===== src/rtl/song_recorder_if.sv =====
// song_recorder_if: note-load snoop bus plus the song RAM write port.
// The master side is the recorder (samples the note bus, drives the RAM write
// port); the slave side is the surrounding player/RAM environment.
interface song_recorder_if #(
    parameter int ADDR_WIDTH = 10
);
    logic                  beat;
    logic [2:0]            notes_load;
    logic [17:0]           notes_to_load;
    logic [17:0]           durs_to_load;
    logic                  wr_en;
    logic [ADDR_WIDTH-1:0] wr_addr;
    logic [15:0]           wr_data;

    modport master (
        input  beat, notes_load, notes_to_load, durs_to_load,
        output wr_en, wr_addr, wr_data
    );

    modport slave (
        output beat, notes_load, notes_to_load, durs_to_load,
        input  wr_en, wr_addr, wr_data
    );
endinterface


===== src/rtl/song_recorder.sv =====
// song_recorder: snoops note-load traffic and writes it, beat-timed, into a
// song RAM as 16-bit note / wait / end-marker words, one word per cycle.
module song_recorder #(
    parameter int ADDR_WIDTH = 10
) (
    input  logic                clk,
    input  logic                reset,
    input  logic                record_enable,
    song_recorder_if.master     bus,
    output logic                recording,
    output logic                full,
    output logic                overrun,
    output logic [ADDR_WIDTH:0] word_count
);
    typedef enum logic [1:0] {S_IDLE, S_RECORD, S_FLUSH, S_DONE} state_t;

    localparam logic [ADDR_WIDTH-1:0] LAST_ADDR  = '1;
    localparam logic [14:0]           GAP_MAX    = 15'h7FFF;
    localparam logic [15:0]           END_MARKER = 16'h8000;

    state_t                state_q, state_d;
    logic [14:0]           gap_q, gap_d;
    logic [2:0]            pend_q, pend_d;
    logic [2:0][5:0]       note_q, note_d;
    logic [2:0][5:0]       dur_q, dur_d;
    logic                  full_q, full_d;
    logic                  overrun_q, overrun_d;
    logic [ADDR_WIDTH:0]   count_q, count_d;
    logic                  wr_en_q, wr_en_d;
    logic [ADDR_WIDTH-1:0] wr_addr_q, wr_addr_d;
    logic [15:0]           wr_data_q, wr_data_d;
    logic                  recording_q, recording_d;

    logic                  wait_new;
    logic [14:0]           wait_val;
    logic                  have_word;
    logic                  is_end;
    logic [15:0]           word;
    logic [1:0]            sel;
    logic [2:0]            take;

    // Next-state: gap tracking, load capture, word selection and FSM transitions.
    always_comb begin
        // NOTE: every variable gets a default first so no path leaves one unassigned (no latches).
        state_d   = state_q;
        gap_d     = gap_q;
        pend_d    = pend_q;
        note_d    = note_q;
        dur_d     = dur_q;
        full_d    = full_q;
        overrun_d = overrun_q;
        count_d   = count_q;
        wr_en_d   = 1'b0;
        wr_addr_d = wr_addr_q;
        wr_data_d = wr_data_q;
        wait_new  = 1'b0;
        wait_val  = gap_q;
        have_word = 1'b0;
        is_end    = 1'b0;
        word      = '0;
        sel       = 2'd0;
        take      = '0;

        unique case (state_q)
            S_IDLE: begin
                if (record_enable) state_d = S_RECORD;
            end
            S_RECORD: begin
                if (|bus.notes_load) begin
                    // A beat coinciding with the load belongs to the next gap.
                    wait_new = (gap_q != '0);
                    gap_d    = {14'd0, bus.beat};
                end else if (bus.beat) begin
                    if (gap_q == GAP_MAX - 15'd1) begin
                        wait_new = 1'b1;
                        wait_val = GAP_MAX;
                        gap_d    = '0;
                    end else begin
                        gap_d = gap_q + 15'd1;
                    end
                end
                for (int i = 0; i < 3; i++) begin
                    if (bus.notes_load[i]) begin
                        if (pend_q[i]) overrun_d = 1'b1;
                        pend_d[i] = 1'b1;
                        note_d[i] = bus.notes_to_load[6*i +: 6];
                        dur_d[i]  = bus.durs_to_load[6*i +: 6];
                    end
                end
                if (!record_enable) state_d = S_FLUSH;
            end
            S_FLUSH: begin
            end
            S_DONE: begin
                if (!record_enable) begin
                    state_d   = S_IDLE;
                    count_d   = '0;
                    gap_d     = '0;
                    pend_d    = '0;
                    full_d    = 1'b0;
                    overrun_d = 1'b0;
                end
            end
            default: state_d = S_IDLE;
        endcase

        // Emitter: this cycle's loads are merged in so a load can be written next cycle.
        if (state_q == S_RECORD || state_q == S_FLUSH) begin
            if (wait_new) begin
                have_word = 1'b1;
                word      = {1'b1, wait_val};
            end else if (|pend_d) begin
                have_word = 1'b1;
                if (pend_d[0])      sel = 2'd0;
                else if (pend_d[1]) sel = 2'd1;
                else                sel = 2'd2;
                take[sel] = 1'b1;
                word      = {1'b0, note_d[sel], dur_d[sel], sel, 1'b0};
            end else if (state_q == S_FLUSH) begin
                have_word = 1'b1;
                if (gap_q != '0) begin
                    word  = {1'b1, gap_q};
                    gap_d = '0;
                end else begin
                    word   = END_MARKER;
                    is_end = 1'b1;
                end
            end
        end

        if (have_word) begin
            // The last address is reserved for the end marker.
            if (!is_end && count_q[ADDR_WIDTH-1:0] == LAST_ADDR) begin
                word   = END_MARKER;
                is_end = 1'b1;
                full_d = 1'b1;
                pend_d = '0;
                gap_d  = '0;
            end else begin
                pend_d = pend_d & ~take;
            end
            wr_en_d   = 1'b1;
            wr_addr_d = count_q[ADDR_WIDTH-1:0];
            wr_data_d = word;
            count_d   = count_q + (ADDR_WIDTH+1)'(1);
            if (is_end) state_d = S_DONE;
        end

        recording_d = (state_d == S_RECORD) || (state_d == S_FLUSH);
    end

    // Control state and registered outputs, synchronous active-high reset.
    always_ff @(posedge clk) begin
        // NOTE: sequential state uses non-blocking assignments so all registers update together.
        if (reset) begin
            state_q     <= S_IDLE;
            gap_q       <= '0;
            pend_q      <= '0;
            full_q      <= 1'b0;
            overrun_q   <= 1'b0;
            count_q     <= '0;
            wr_en_q     <= 1'b0;
            wr_addr_q   <= '0;
            wr_data_q   <= '0;
            recording_q <= 1'b0;
        end else begin
            state_q     <= state_d;
            gap_q       <= gap_d;
            pend_q      <= pend_d;
            full_q      <= full_d;
            overrun_q   <= overrun_d;
            count_q     <= count_d;
            wr_en_q     <= wr_en_d;
            wr_addr_q   <= wr_addr_d;
            wr_data_q   <= wr_data_d;
            recording_q <= recording_d;
        end
    end

    // Voice payload registers.
    always_ff @(posedge clk) begin
        // NOTE: payload is deliberately not reset; it is only read while its pend_q bit is set.
        note_q <= note_d;
        dur_q  <= dur_d;
    end

    assign bus.wr_en   = wr_en_q;
    assign bus.wr_addr = wr_addr_q;
    assign bus.wr_data = wr_data_q;
    assign recording   = recording_q;
    assign full        = full_q;
    assign overrun     = overrun_q;
    assign word_count  = count_q;
endmodule


===== src/flat_wrapper.sv =====
// flat-port wrapper written by rule: the top's interface ports become plain ports
module song_recorder_flat 
#(
    parameter int ADDR_WIDTH = 10
)
  (clk, reset, record_enable, recording, full, overrun, word_count, bus_beat, bus_notes_load, bus_notes_to_load, bus_durs_to_load, bus_wr_en, bus_wr_addr, bus_wr_data);
  song_recorder_if #(.ADDR_WIDTH(ADDR_WIDTH)) bus_i ();
  input  logic clk;
  input  logic reset;
  input  logic record_enable;
  output logic recording;
  output logic full;
  output logic overrun;
  output logic [ADDR_WIDTH:0] word_count;
  input wire logic [$bits(bus_i.beat)-1:0] bus_beat;
  input wire logic [$bits(bus_i.notes_load)-1:0] bus_notes_load;
  input wire logic [$bits(bus_i.notes_to_load)-1:0] bus_notes_to_load;
  input wire logic [$bits(bus_i.durs_to_load)-1:0] bus_durs_to_load;
  output wire logic [$bits(bus_i.wr_en)-1:0] bus_wr_en;
  output wire logic [$bits(bus_i.wr_addr)-1:0] bus_wr_addr;
  output wire logic [$bits(bus_i.wr_data)-1:0] bus_wr_data;
  assign bus_i.beat = bus_beat;
  assign bus_i.notes_load = bus_notes_load;
  assign bus_i.notes_to_load = bus_notes_to_load;
  assign bus_i.durs_to_load = bus_durs_to_load;
  assign bus_wr_en = bus_i.wr_en;
  assign bus_wr_addr = bus_i.wr_addr;
  assign bus_wr_data = bus_i.wr_data;
  song_recorder #(.ADDR_WIDTH(ADDR_WIDTH)) u_core (.clk(clk), .reset(reset), .record_enable(record_enable), .bus(bus_i), .recording(recording), .full(full), .overrun(overrun), .word_count(word_count));
endmodule

===== config.mk =====
export PLATFORM = asap7
export DESIGN_NAME = song_recorder_flat
export DESIGN_NICKNAME = d
export VERILOG_FILES = /design/src/rtl/song_recorder_if.sv /design/src/rtl/song_recorder.sv /design/src/flat_wrapper.sv
export SDC_FILE = /design/constraint.sdc
export NUM_CORES = 1
export LEC_CHECK = 0
export BUFFER_PORTS_ARGS = -buffer_cell BUFx2_ASAP7_75t_R
export CORE_UTILIZATION = 43
export CORNER = BC
export DETAILED_ROUTE_END_ITERATION = 8
export GPL_TIMING_DRIVEN = 0
export PLACE_DENSITY = 0.75
export RECOVER_POWER = 50
export SLEW_MARGIN = 25
export SYNTH_ARGS = -nofsm -noshare
export SYNTH_HDL_FRONTEND = slang
export SYNTH_SLANG_ARGS = --single-unit

===== constraint.sdc =====
# times in ps, capacitances in fF
create_clock -name clk -period 490 [get_ports clk]
set_clock_uncertainty 15 [all_clocks]
set_input_delay 98 -clock clk [delete_from_list [all_inputs] [get_ports clk]]
set_output_delay 98 -clock clk [all_outputs]
set_load 2 [all_outputs]

==> results of run 1 <==
==> worst reg2reg max path: stages (launching register included) <==
cell and delay (ps):
DFFHQNx1 50, OR3x2 36, OR5x1 47, OR4x2 41, AO21x1 20, BUFx6f 17, OR2x6 21, AND3x2 19
BUFx6f 21, AND2x4 19
==> metrics by stage <==
step	std cells	worst slack (ps)	power (uW)	hold WS (ps)	cell area [sq um]
after floorplan	577	188.8	747.2	18.28	72.71
after global placement	752	156.6	806.0	19.36	81.36
after detailed placement	752	155.5	811.0	19.59	81.36
after CTS	768	188.7	1022	19.77	83.67
after global routing	768	180.4	1048	20.77	83.67
final	768	185.4	1020	19.47	83.67
==> sequential cells by signal, indices dropped and copies added, names as in the netlist <==
signal	count
u_core.overrun	1
u_core.bus.wr_addr	10
u_core.bus.wr_data	16
u_core.note_q	18
u_core.gap_q	15
u_core.dur_q	18
u_core.word_count	11
u_core.pend_q	3
u_core.bus.wr_en	1
u_core.recording	1
u_core.full	1
u_core.state_q	2
==> layer usage <==
layer	up-vias	track usage	wire length (microns)
M6	0	0	0
M3	352	0.1734	767
M4	54	0.02349	155
M1	2190	-	-
M5	0	0.03275	60
M2	2934	0.1942	612
M7	-	0	0
==> power by group <==
| part | internal (uW) | total [uW] | leakage (uW) | switching [uW] |
|---|---|---|---|---|
| Combinational | 166 | 349 | 0.0360 | 182 |
| Clock | 119 | 221 | 0.00201 | 102 |
| Sequential | 415 | 450 | 0.0152 | 34.9 |
==> cell families (layout without fill, tap and decap cells) <==
family                    count (synthesis)  count (layout)
AOI/OAI and AO/OA                       184             184
xor gates and xnor gates                  1               1
buffers and inverters                   114             211
DFF                                      97              97
and+or+nand+nor                         181             181
==> cell type report <==
| cell class | count | area, sq um |
|---|---|---|
| plain buffers | 41 | 3.251 |
| clock buffers | 14 | 2.172 |
| clock inverters | 2 | 0.1458 |
| fillers | 897 | 80.79 |
| inverters | 73 | 3.193 |
| multi-input cells | 366 | 37.98 |
| flip-flops and latches | 97 | 28.29 |
| well taps | 94 | 2.741 |
| repair buffers | 81 | 5.905 |
==> layout by cell type (no fill, tap or decap), types with 3 or more instances in the layout <==
cell type	Yosys	final
BUFx2	33	116
DFFHQNx1	97	97
INVx1	73	73
OA21x2	55	55
NAND2x1	50	50
AO21x1	35	35
AOI21x1	28	28
AND3x1	25	25
AND4x1	23	23
OA211x2	17	17
OR3x1	16	16
OR2x2	15	15
AND2x2	14	14
OAI22x1	14	14
OAI21x1	12	12
NOR2x1	11	11
AO221x1	10	10
BUFx4	0	9
AO32x1	7	7
OR4x1	6	6
BUFx3	5	5
AND2x4	5	5
OR5x1	4	4
AND4x2	3	3
==> path summary, 6_finish.rpt <==
| kind | from | endpoint | slack (ps) |
|---|---|---|---|
| setup reg to reg | u_core.word_count[1] | u_core.gap_q[1] | 185 |
| setup / recovery | u_core.word_count[1] | u_core.gap_q[1] | 185 |
| hold reg to reg | u_core.note_q[11] | u_core.note_q[11] | 19 |
| hold / removal | u_core.note_q[11] | u_core.note_q[11] | 19 |
==> flow_metrics.py, run 1 <==
metrics = {
    "global_routing": {
        "track_usage": 0.08701,
        "grt-ovfl-total": 0,
        "grt_max_degree": 16,
        "grt_first_pass_wirelength_microns": 2531,
        "grt_pass1_vias": 5173,
    },
    "yosys": {
        "synth_top_area_share": 0.3890,
        "synth-compound-area-share": 0.2843,
        "synth_common_cells": "97 x DFFHQNx1, 73 x INVx1, 55 x OA21x2",
        "syn_area_per_cell_sq_um": 0.1260,
        "synth.cell_area_sq_um": 72.71,
        "synth_async_sr_flop_share": 0,
        "synth_comb_area_leader": "compound AO/OA/AOI/OAI gates",
        "synth_simple_gate_area_frac": 0.2358,
        "syn_nets": 620,
        "ys_ff_latch": 97,
        "synthXorXnorAreaFrac": 0.002206,
        "synth_cell_type_count": 39,
        "synth_area_leaders": "DFFHQNx1 39%, OA21x2 7.7%, NAND2x1 6.0%, AOI21x1 4.5%, INVx1 4.4%",
        "synth.most_common_cell": "DFFHQNx1",
        "ys.flop_type": "DFFHQNx1",
        "syn_inst": 577,
        "yosysTopAreaCell": "DFFHQNx1",
        "ys_seq_area_frac": 0.3890,
        "synth_warnings": 1,
        "synth-adder-area-share": 0,
    },
    "clocking": {
        "ctsHoldBuffers": 0,
        "postCtsSetupBuffers": 0,
        "cts.clk_slew.worst_paths_ps": 21,
        "numCtsBuffers": 9,
        "cts_resized": 0,
        "cts_buffer_depth": 2,
        "htreeDepth": 3,
        "insertion_delay_ps": 49,
        "cts_tree": "done",
        "cts.sinks": 97,
        "cts_root_buffer": "BUFx4",
    },
    "hold_path": {
        "min_path_cells": 1,
        "hp-class": "flop to flop",
    },
    "worst_setup_path": {
        "crit_family": "simple AND/OR/NAND/NOR gates",
        "crit_slowest_cell": "DFFHQNx1",
        "worstSetupStartpointType": "flop",
        "critPathKind": "flop to flop",
        "crit_buf_inv": 2,
        "cp.required_ps": 524,
        "cp_cell_sequence": "OR3x2, OR5x1, OR4x2, AO21x1, BUFx6f, OR2x6, AND3x2, BUFx6f, AND2x4",
        "crit_cells": 9,
        "crit_arrival_ps": 338,
        "worstPathMaxFanout": 10,
        "slowest_delay_ps": 50,
        "worstRegToRegCells": 9,
        "crit_path_end_kind": "flop",
        "critPathMostFrequentCell": "BUFx6f",
    },
    "final_layout": {
        "diodes": 0,
        "post-route-util": 0.5088,
        "drive_gt1_frac": 0.3813,
        "nets": 712,
        "syn_to_final_growth_pct": 15.08,
    },
    "detailed_routing": {
        "wl_per_cell_microns": 2.077,
        "vias": 5530,
        "vias_per_cell": 7.201,
        "drc": 0,
        "drtIter0Drc": 139,
        "first_pass_iters": 4,
        "ant_nets": 0,
        "drt-total-wl_microns": 1595,
    },
    "floorplan": {
        "die-area_sq_um": 225.1,
        "core_sq_um": 164.5,
        "pin_count": 84,
        "fp.dieH_microns": 15.00,
        "row_count": 47,
        "start_util": 0.4421,
        "chipWidth_microns": 15.00,
    },
    "sta": {
        "period_share": 0.6216,
        "worst_slew_margin_rel": 0.8273,
        "worst_slew_pin_slew_ps": 55.26,
        "hold_viol": 0,
        "drv_slew": 0,
        "finalSetupTns_ps": 0,
        "setup_violations": 0,
        "rsz0062_at_grt": "false",
        "max_clock_freq_mhz": 3283,
        "fin_crit_ps": 304.6,
    },
    "placed_design": {
        "dp.final_hpwl_microns": 1266,
        "port_buffers": 81,
        "place.gp.congestion": 0.5748,
    },
    "pwr": {
        "ir_drop_mv": 3.004,
        "cellPowerDensity_mw_per_mm2": 12190,
        "p_leak_uw": 0.05315,
    },
    "outcome": {
        "status": "complete, no violations",
    },
    "flow_run": {
        "maxCapViolations": 0,
    },
}
Note: power is estimated with default switching activity, not from simulation.
==> inputs of run 2 (changes only) <==
==> constraint.sdc (replaced) <==
# times in ps, capacitances in fF
create_clock -name clk -period 290 [get_ports clk]
set_clock_uncertainty 15 [all_clocks]
set_input_delay 58 -clock clk [delete_from_list [all_inputs] [get_ports clk]]
set_output_delay 58 -clock clk [all_outputs]
set_load 2 [all_outputs]
==> flow_metrics.py, run 2 (synthesis results as in run 1) <==
metrics = {
    "detailed_routing": {
        "ant_nets": 0,
        "wl_per_cell_microns": 2.072,
        "drt-total-wl_microns": 1608,
        "vias_per_cell": 7.204,
        "drc": 0,
        "vias": 5590,
        "first_pass_iters": 4,
        "drtIter0Drc": 133,
    },
    "worst_setup_path": {
        "worstPathMaxFanout": 10,
        "crit_path_end_kind": "flop",
        "r2r-end": "u_core.gap_q[2]",
        "worstRegToRegCells": 9,
        "reg2reg_slack_ps": 4,
        "rr_startpoint": "u_core.gap_q[5]",
        "critPathKind": "flop to flop",
        "cp.required_ps": 317,
        "worstSetupStartpointType": "flop",
        "crit_arrival_ps": 313,
    },
    "floorplan": {
        "row_count": 47,
        "start_util": 0.4421,
        "fp.dieH_microns": 15.00,
        "pin_count": 84,
        "die-area_sq_um": 225.1,
        "chipWidth_microns": 15.00,
        "core_sq_um": 164.5,
    },
    "final_layout": {
        "syn_to_final_growth_pct": 16.38,
        "final_cell_mix": "114 x BUFx2, 94 x DFFHQNx1, 73 x INVx1",
        "fill_cells": 891,
        "diodes": 0,
        "layout_commonest_cell": "BUFx2",
        "post-route-util": 0.5145,
        "multi_input_area_sq_um": 38.13,
        "fin_cells": 776,
        "seqCellArea_sq_um": 28.33,
        "nets": 720,
        "drive_gt1_frac": 0.3988,
    },
    "clocking": {
        "htreeDepth": 3,
        "numCtsBuffers": 9,
        "cts_buffer_depth": 2,
        "ctsHoldBuffers": 0,
        "cts_tree": "done",
        "insertion_delay_ps": 49,
        "cts.sinks": 97,
        "cts.clk_slew.worst_paths_ps": 22,
        "cts_root_buffer": "BUFx4",
    },
    "hold_path": {
        "min_from": "bus_durs_to_load[12]",
        "hp-class": "input pin to flop",
        "hold_end": "u_core.dur_q[12]",
        "min_path_cells": 2,
    },
    "sta": {
        "max_clock_freq_mhz": 3497,
        "period_share": 0.9861,
        "worst_slew_pin_slew_ps": 52.64,
        "hold_viol": 0,
        "setup_violations": 0,
        "holdWs_ps": 7.053,
        "worst_slew_margin_rel": 0.8355,
        "fin_crit_ps": 286.0,
        "rsz0062_at_grt": "true",
        "timing.final.ws_setup_ps": 4.025,
        "drv_slew": 0,
        "finalSetupTns_ps": 0,
    },
    "global_routing": {
        "grt_first_pass_wirelength_microns": 2539,
        "grt_max_degree": 16,
        "grt_pass1_vias": 5201,
        "grt-ovfl-total": 0,
        "track_usage": 0.08722,
    },
    "pwr": {
        "p_leak_uw": 0.05484,
        "ir_drop_mv": 5.075,
        "cellPowerDensity_mw_per_mm2": 20470,
    },
    "placed_design": {
        "place.gp.congestion": 0.5748,
        "post-place-ws_ps": -10.24,
        "dp.cells": 752,
        "port_buffers": 81,
        "dp.final_hpwl_microns": 1266,
    },
    "outcome": {
        "status": "complete, no violations",
    },
    "flow_run": {
        "maxCapViolations": 0,
    },
}
## run 2: changes by cell type in the layout (fill, tap and decap cells not counted), sizes merged
cell / change
BUF: +8
## run 2: worst max-delay path by stage
stage                                     from                    to  cells past startpoint
after floorplan           u_core.word_count[1]      u_core.gap_q[11]                      8
after global placement    u_core.word_count[1]       u_core.gap_q[2]                      9
after detailed placement  u_core.word_count[1]       u_core.gap_q[3]                      9
after CTS                      u_core.gap_q[5]  u_core.word_count[8]                      9
after global routing           u_core.gap_q[5]      u_core.recording                      9
final                          u_core.gap_q[5]       u_core.gap_q[2]                      9
## run 2: timing repair
item,4_1_cts,5_1_grt
setup buffers,5,3
endpoints found under the setup margin,25,26
gates resized for setup,3,8
pin swaps,0,3
## run 2: power by group
group	switching, uW	internal (uW)	leakage, uW	total [uW]
registers	58.4	702	0.0153	760
clock network	173	201	0.00201	374
logic	312	286	0.0375	598
total	543	1190	0.0548	1730
## run 2: per-stage QoR
stage               area [sq um]  total power [uW]
floorplan                  72.71              1262
global placement           81.36              1362
detailed placement         81.36              1370
CTS                        84.16              1730
global route               84.62              1779
finish                     84.62              1732
## run 2: layout make-up
class,instances,area share
Tap cell,94,0.03239
Buffer,41,0.03911
Multi-Input combinational cell,366,0.4506
Inverter,73,0.03773
Sequential cell,97,0.3348
Clock buffer,14,0.02567
Clock inverter,2,0.001723
Timing Repair Buffer,89,0.07805
## run 2: worst max-delay path, stage by stage (launching register included)
cell and delay (ps):
DFFHQNx1 38, BUFx3 19, AND4x1 23, AND5x1 35, AO221x2 29, AND4x2 30, OR2x6 19, AND3x2 28
BUFx6f 19, OA21x2 17
## run 2: per-layer routing
| layer | up-vias | wire length (microns) | track usage |
|---|---|---|---|
| M7 | - | 0 | 0 |
| M6 | 0 | 2 | 0 |
| M5 | 2 | 60 | 0.03275 |
| M4 | 58 | 163 | 0.02349 |
| M3 | 368 | 782 | 0.1743 |
| M2 | 2956 | 598 | 0.1944 |
| M1 | 2206 | - | - |
==> inputs of run 3 (changes only) <==
==> constraint.sdc (replaced) <==
# times in ps, capacitances in fF
create_clock -name clk -period 290 [get_ports clk]
set_clock_uncertainty 15 [all_clocks]
set_input_delay 0 -clock clk [delete_from_list [all_inputs] [get_ports clk]]
set_output_delay 0 -clock clk [all_outputs]
set_load 2 [all_outputs]
==> flow_metrics.py, run 3 (synthesis results as in run 1) <==
metrics = {
    "outcome": {
        "status": "complete, no violations",
    },
    "detailed_routing": {
        "drtIter0Drc": 164,
        "vias_per_cell": 6.902,
        "wl_per_cell_microns": 2.006,
        "vias": 6729,
        "drt-total-wl_microns": 1956,
        "dr_wl_m3_microns": 977,
        "ant_nets": 0,
        "drc": 0,
        "m2_length_microns": 670,
        "first_pass_iters": 4,
        "route.m4.wl_microns": 212,
    },
    "final_layout": {
        "final_cell_mix": "314 x BUFx2, 94 x DFFHQNx1, 73 x INVx1",
        "drive_gt1_frac": 0.5346,
        "design_area_sq_um": 99.14,
        "fin_cells": 975,
        "fill_cells": 775,
        "seqCellArea_sq_um": 28.33,
        "layout_commonest_cell": "BUFx2",
        "multi_input_area_sq_um": 38.13,
        "diodes": 0,
        "syn_to_final_growth_pct": 36.36,
        "nets": 919,
    },
    "pwr": {
        "p_switching_uw": 604.4,
        "internal_power_uw": 1290,
        "seqPwrFrac": 0.404,
        "p_sw_frac": 0.3190,
        "cellPowerDensity_mw_per_mm2": 19110,
        "ir_drop_mv": 5.082,
        "pwr-share-clk": 0.200,
        "p_leak_uw": 0.06399,
        "pwr-share-comb": 0.396,
    },
    "worst_setup_path": {
        "worstSetupStartpointType": "flop",
        "slowest_delay_ps": 38,
        "reg2reg_slack_ps": 3,
        "cp_cell_sequence": "BUFx3, AND4x1, AND5x1, AO221x2, AND4x2, OR2x6, AND3x2, BUFx6f, OA21x2",
        "worstRegToRegCells": 9,
        "crit_buf_inv": 2,
        "r2r-end": "u_core.gap_q[2]",
        "crit_slowest_cell": "DFFHQNx1",
        "crit_arrival_ps": 314,
        "startpoint": "u_core.gap_q[5]",
        "worstPathMaxFanout": 10,
        "critPathKind": "flop to flop",
        "crit_path_end_kind": "flop",
        "cp.required_ps": 318,
        "crit_family": "simple AND/OR/NAND/NOR gates",
        "rr_startpoint": "u_core.gap_q[5]",
    },
    "placed_design": {
        "port_buffers": 81,
        "dp.final_hpwl_microns": 1266,
        "post-place-ws_ps": -10.24,
        "dp.cells": 752,
        "place.gp.congestion": 0.5748,
        "dpl_cell_area_sq_um": 81.36,
    },
    "clocking": {
        "numCtsBuffers": 9,
        "cts_buffer_depth": 2,
        "insertion_delay_ps": 50,
        "htreeDepth": 3,
        "cts_root_buffer": "BUFx4",
        "cts_tree": "done",
        "cts.clk_slew.worst_paths_ps": 21,
        "cts.sinks": 97,
    },
    "sta": {
        "worst_slew_pin_slew_ps": 53.75,
        "drv_slew": 0,
        "setup_violations": 0,
        "finalSetupTns_ps": 0,
        "timing.final.ws_setup_ps": 3.370,
        "period_share": 0.9884,
        "holdWs_ps": 1.953,
        "max_clock_freq_mhz": 3489,
        "hold_viol": 0,
        "rsz0062_at_grt": "true",
        "fin_crit_ps": 286.6,
        "worst_slew_margin_rel": 0.8320,
    },
    "hold_path": {
        "hp-class": "input pin to flop",
        "min_path_cells": 6,
        "min_from": "bus_durs_to_load[17]",
        "hold_end": "u_core.dur_q[17]",
    },
    "global_routing": {
        "grt_pass1_vias": 6080,
        "grt_max_degree": 16,
        "grt-ovfl-total": 0,
        "track_usage": 0.09849,
        "grt_first_pass_wirelength_microns": 2889,
    },
    "floorplan": {
        "row_count": 47,
        "fp.dieH_microns": 15.00,
        "core_sq_um": 164.5,
        "start_util": 0.4421,
        "die-area_sq_um": 225.1,
        "chipWidth_microns": 15.00,
        "pin_count": 84,
    },
    "flow_run": {
        "maxCapViolations": 0,
    },
}
run 3: cell count changes in the layout (fill, tap and decap cells not counted), sizes merged:
cell	delta
BUF	+199
run 3: final cells by class:
type / count / share of cell area
multi-input combinational: 366 / 0.3846
sequential: 97 / 0.2857
timing repair buffer: 288 / 0.2125
buffer: 41 / 0.03397
inverter: 73 / 0.03221
tap: 94 / 0.02765
clock buffer: 14 / 0.02191
clock inverter: 2 / 0.001471
run 3: power by group through the flow:
stage	registers [uW]	logic, uW	clock network (uW)
after global routing	770	774	393
after global placement	782	580	0
after detailed placement	783	587	0
final	766	750	379
after CTS	761	710	377
after floorplan	777	486	0
run 3: worst register-to-register path, stage delays in order, from the launching register on:
cell and delay (ps):
DFFHQNx1 38, BUFx3 19, AND4x1 24, AND5x1 35, AO221x2 29, AND4x2 30, OR2x6 19, AND3x2 28
BUFx6f 21, OA21x2 21
run 3: repair_timing:
action / 4_1_cts / 5_1_grt
hold buffers: 156 / 43
hold endpoints to repair: 80 / 22
pin swaps: 0 / 3
setup endpoints to repair: 25 / 26
setup buffers: 5 / 3
gates cloned: 0 / 0
gates resized for setup: 3 / 10
run 3: metal layers:
metal,vias to the layer above,GRT usage,share of wire
M7,-,0,0
M4,84,0.02296,0.11
M5,2,0.03601,0.049
M1,2604,-,-
M2,3556,0.2138,0.34
M6,0,0,0
M3,483,0.2050,0.50
run 3: per-stage QoR:
step                  util  power, uW
floorplan                -       1262
global placement    0.4947       1362
detailed placement  0.4947       1370
CTS                 0.5809       1847
global route        0.6028       1937
finish              0.6028       1895
run 3: worst max-delay path by stage:
stage / to / slack [ps] / depth (start not counted)
CTS: u_core.word_count[8] / 0.8 / 9
global route: u_core.gap_q[2] / -1 / 9
finish: u_core.gap_q[2] / 3 / 9
floorplan: u_core.gap_q[11] / 9 / 8
detailed placement: u_core.gap_q[3] / -10 / 9
global placement: u_core.gap_q[2] / -8 / 9
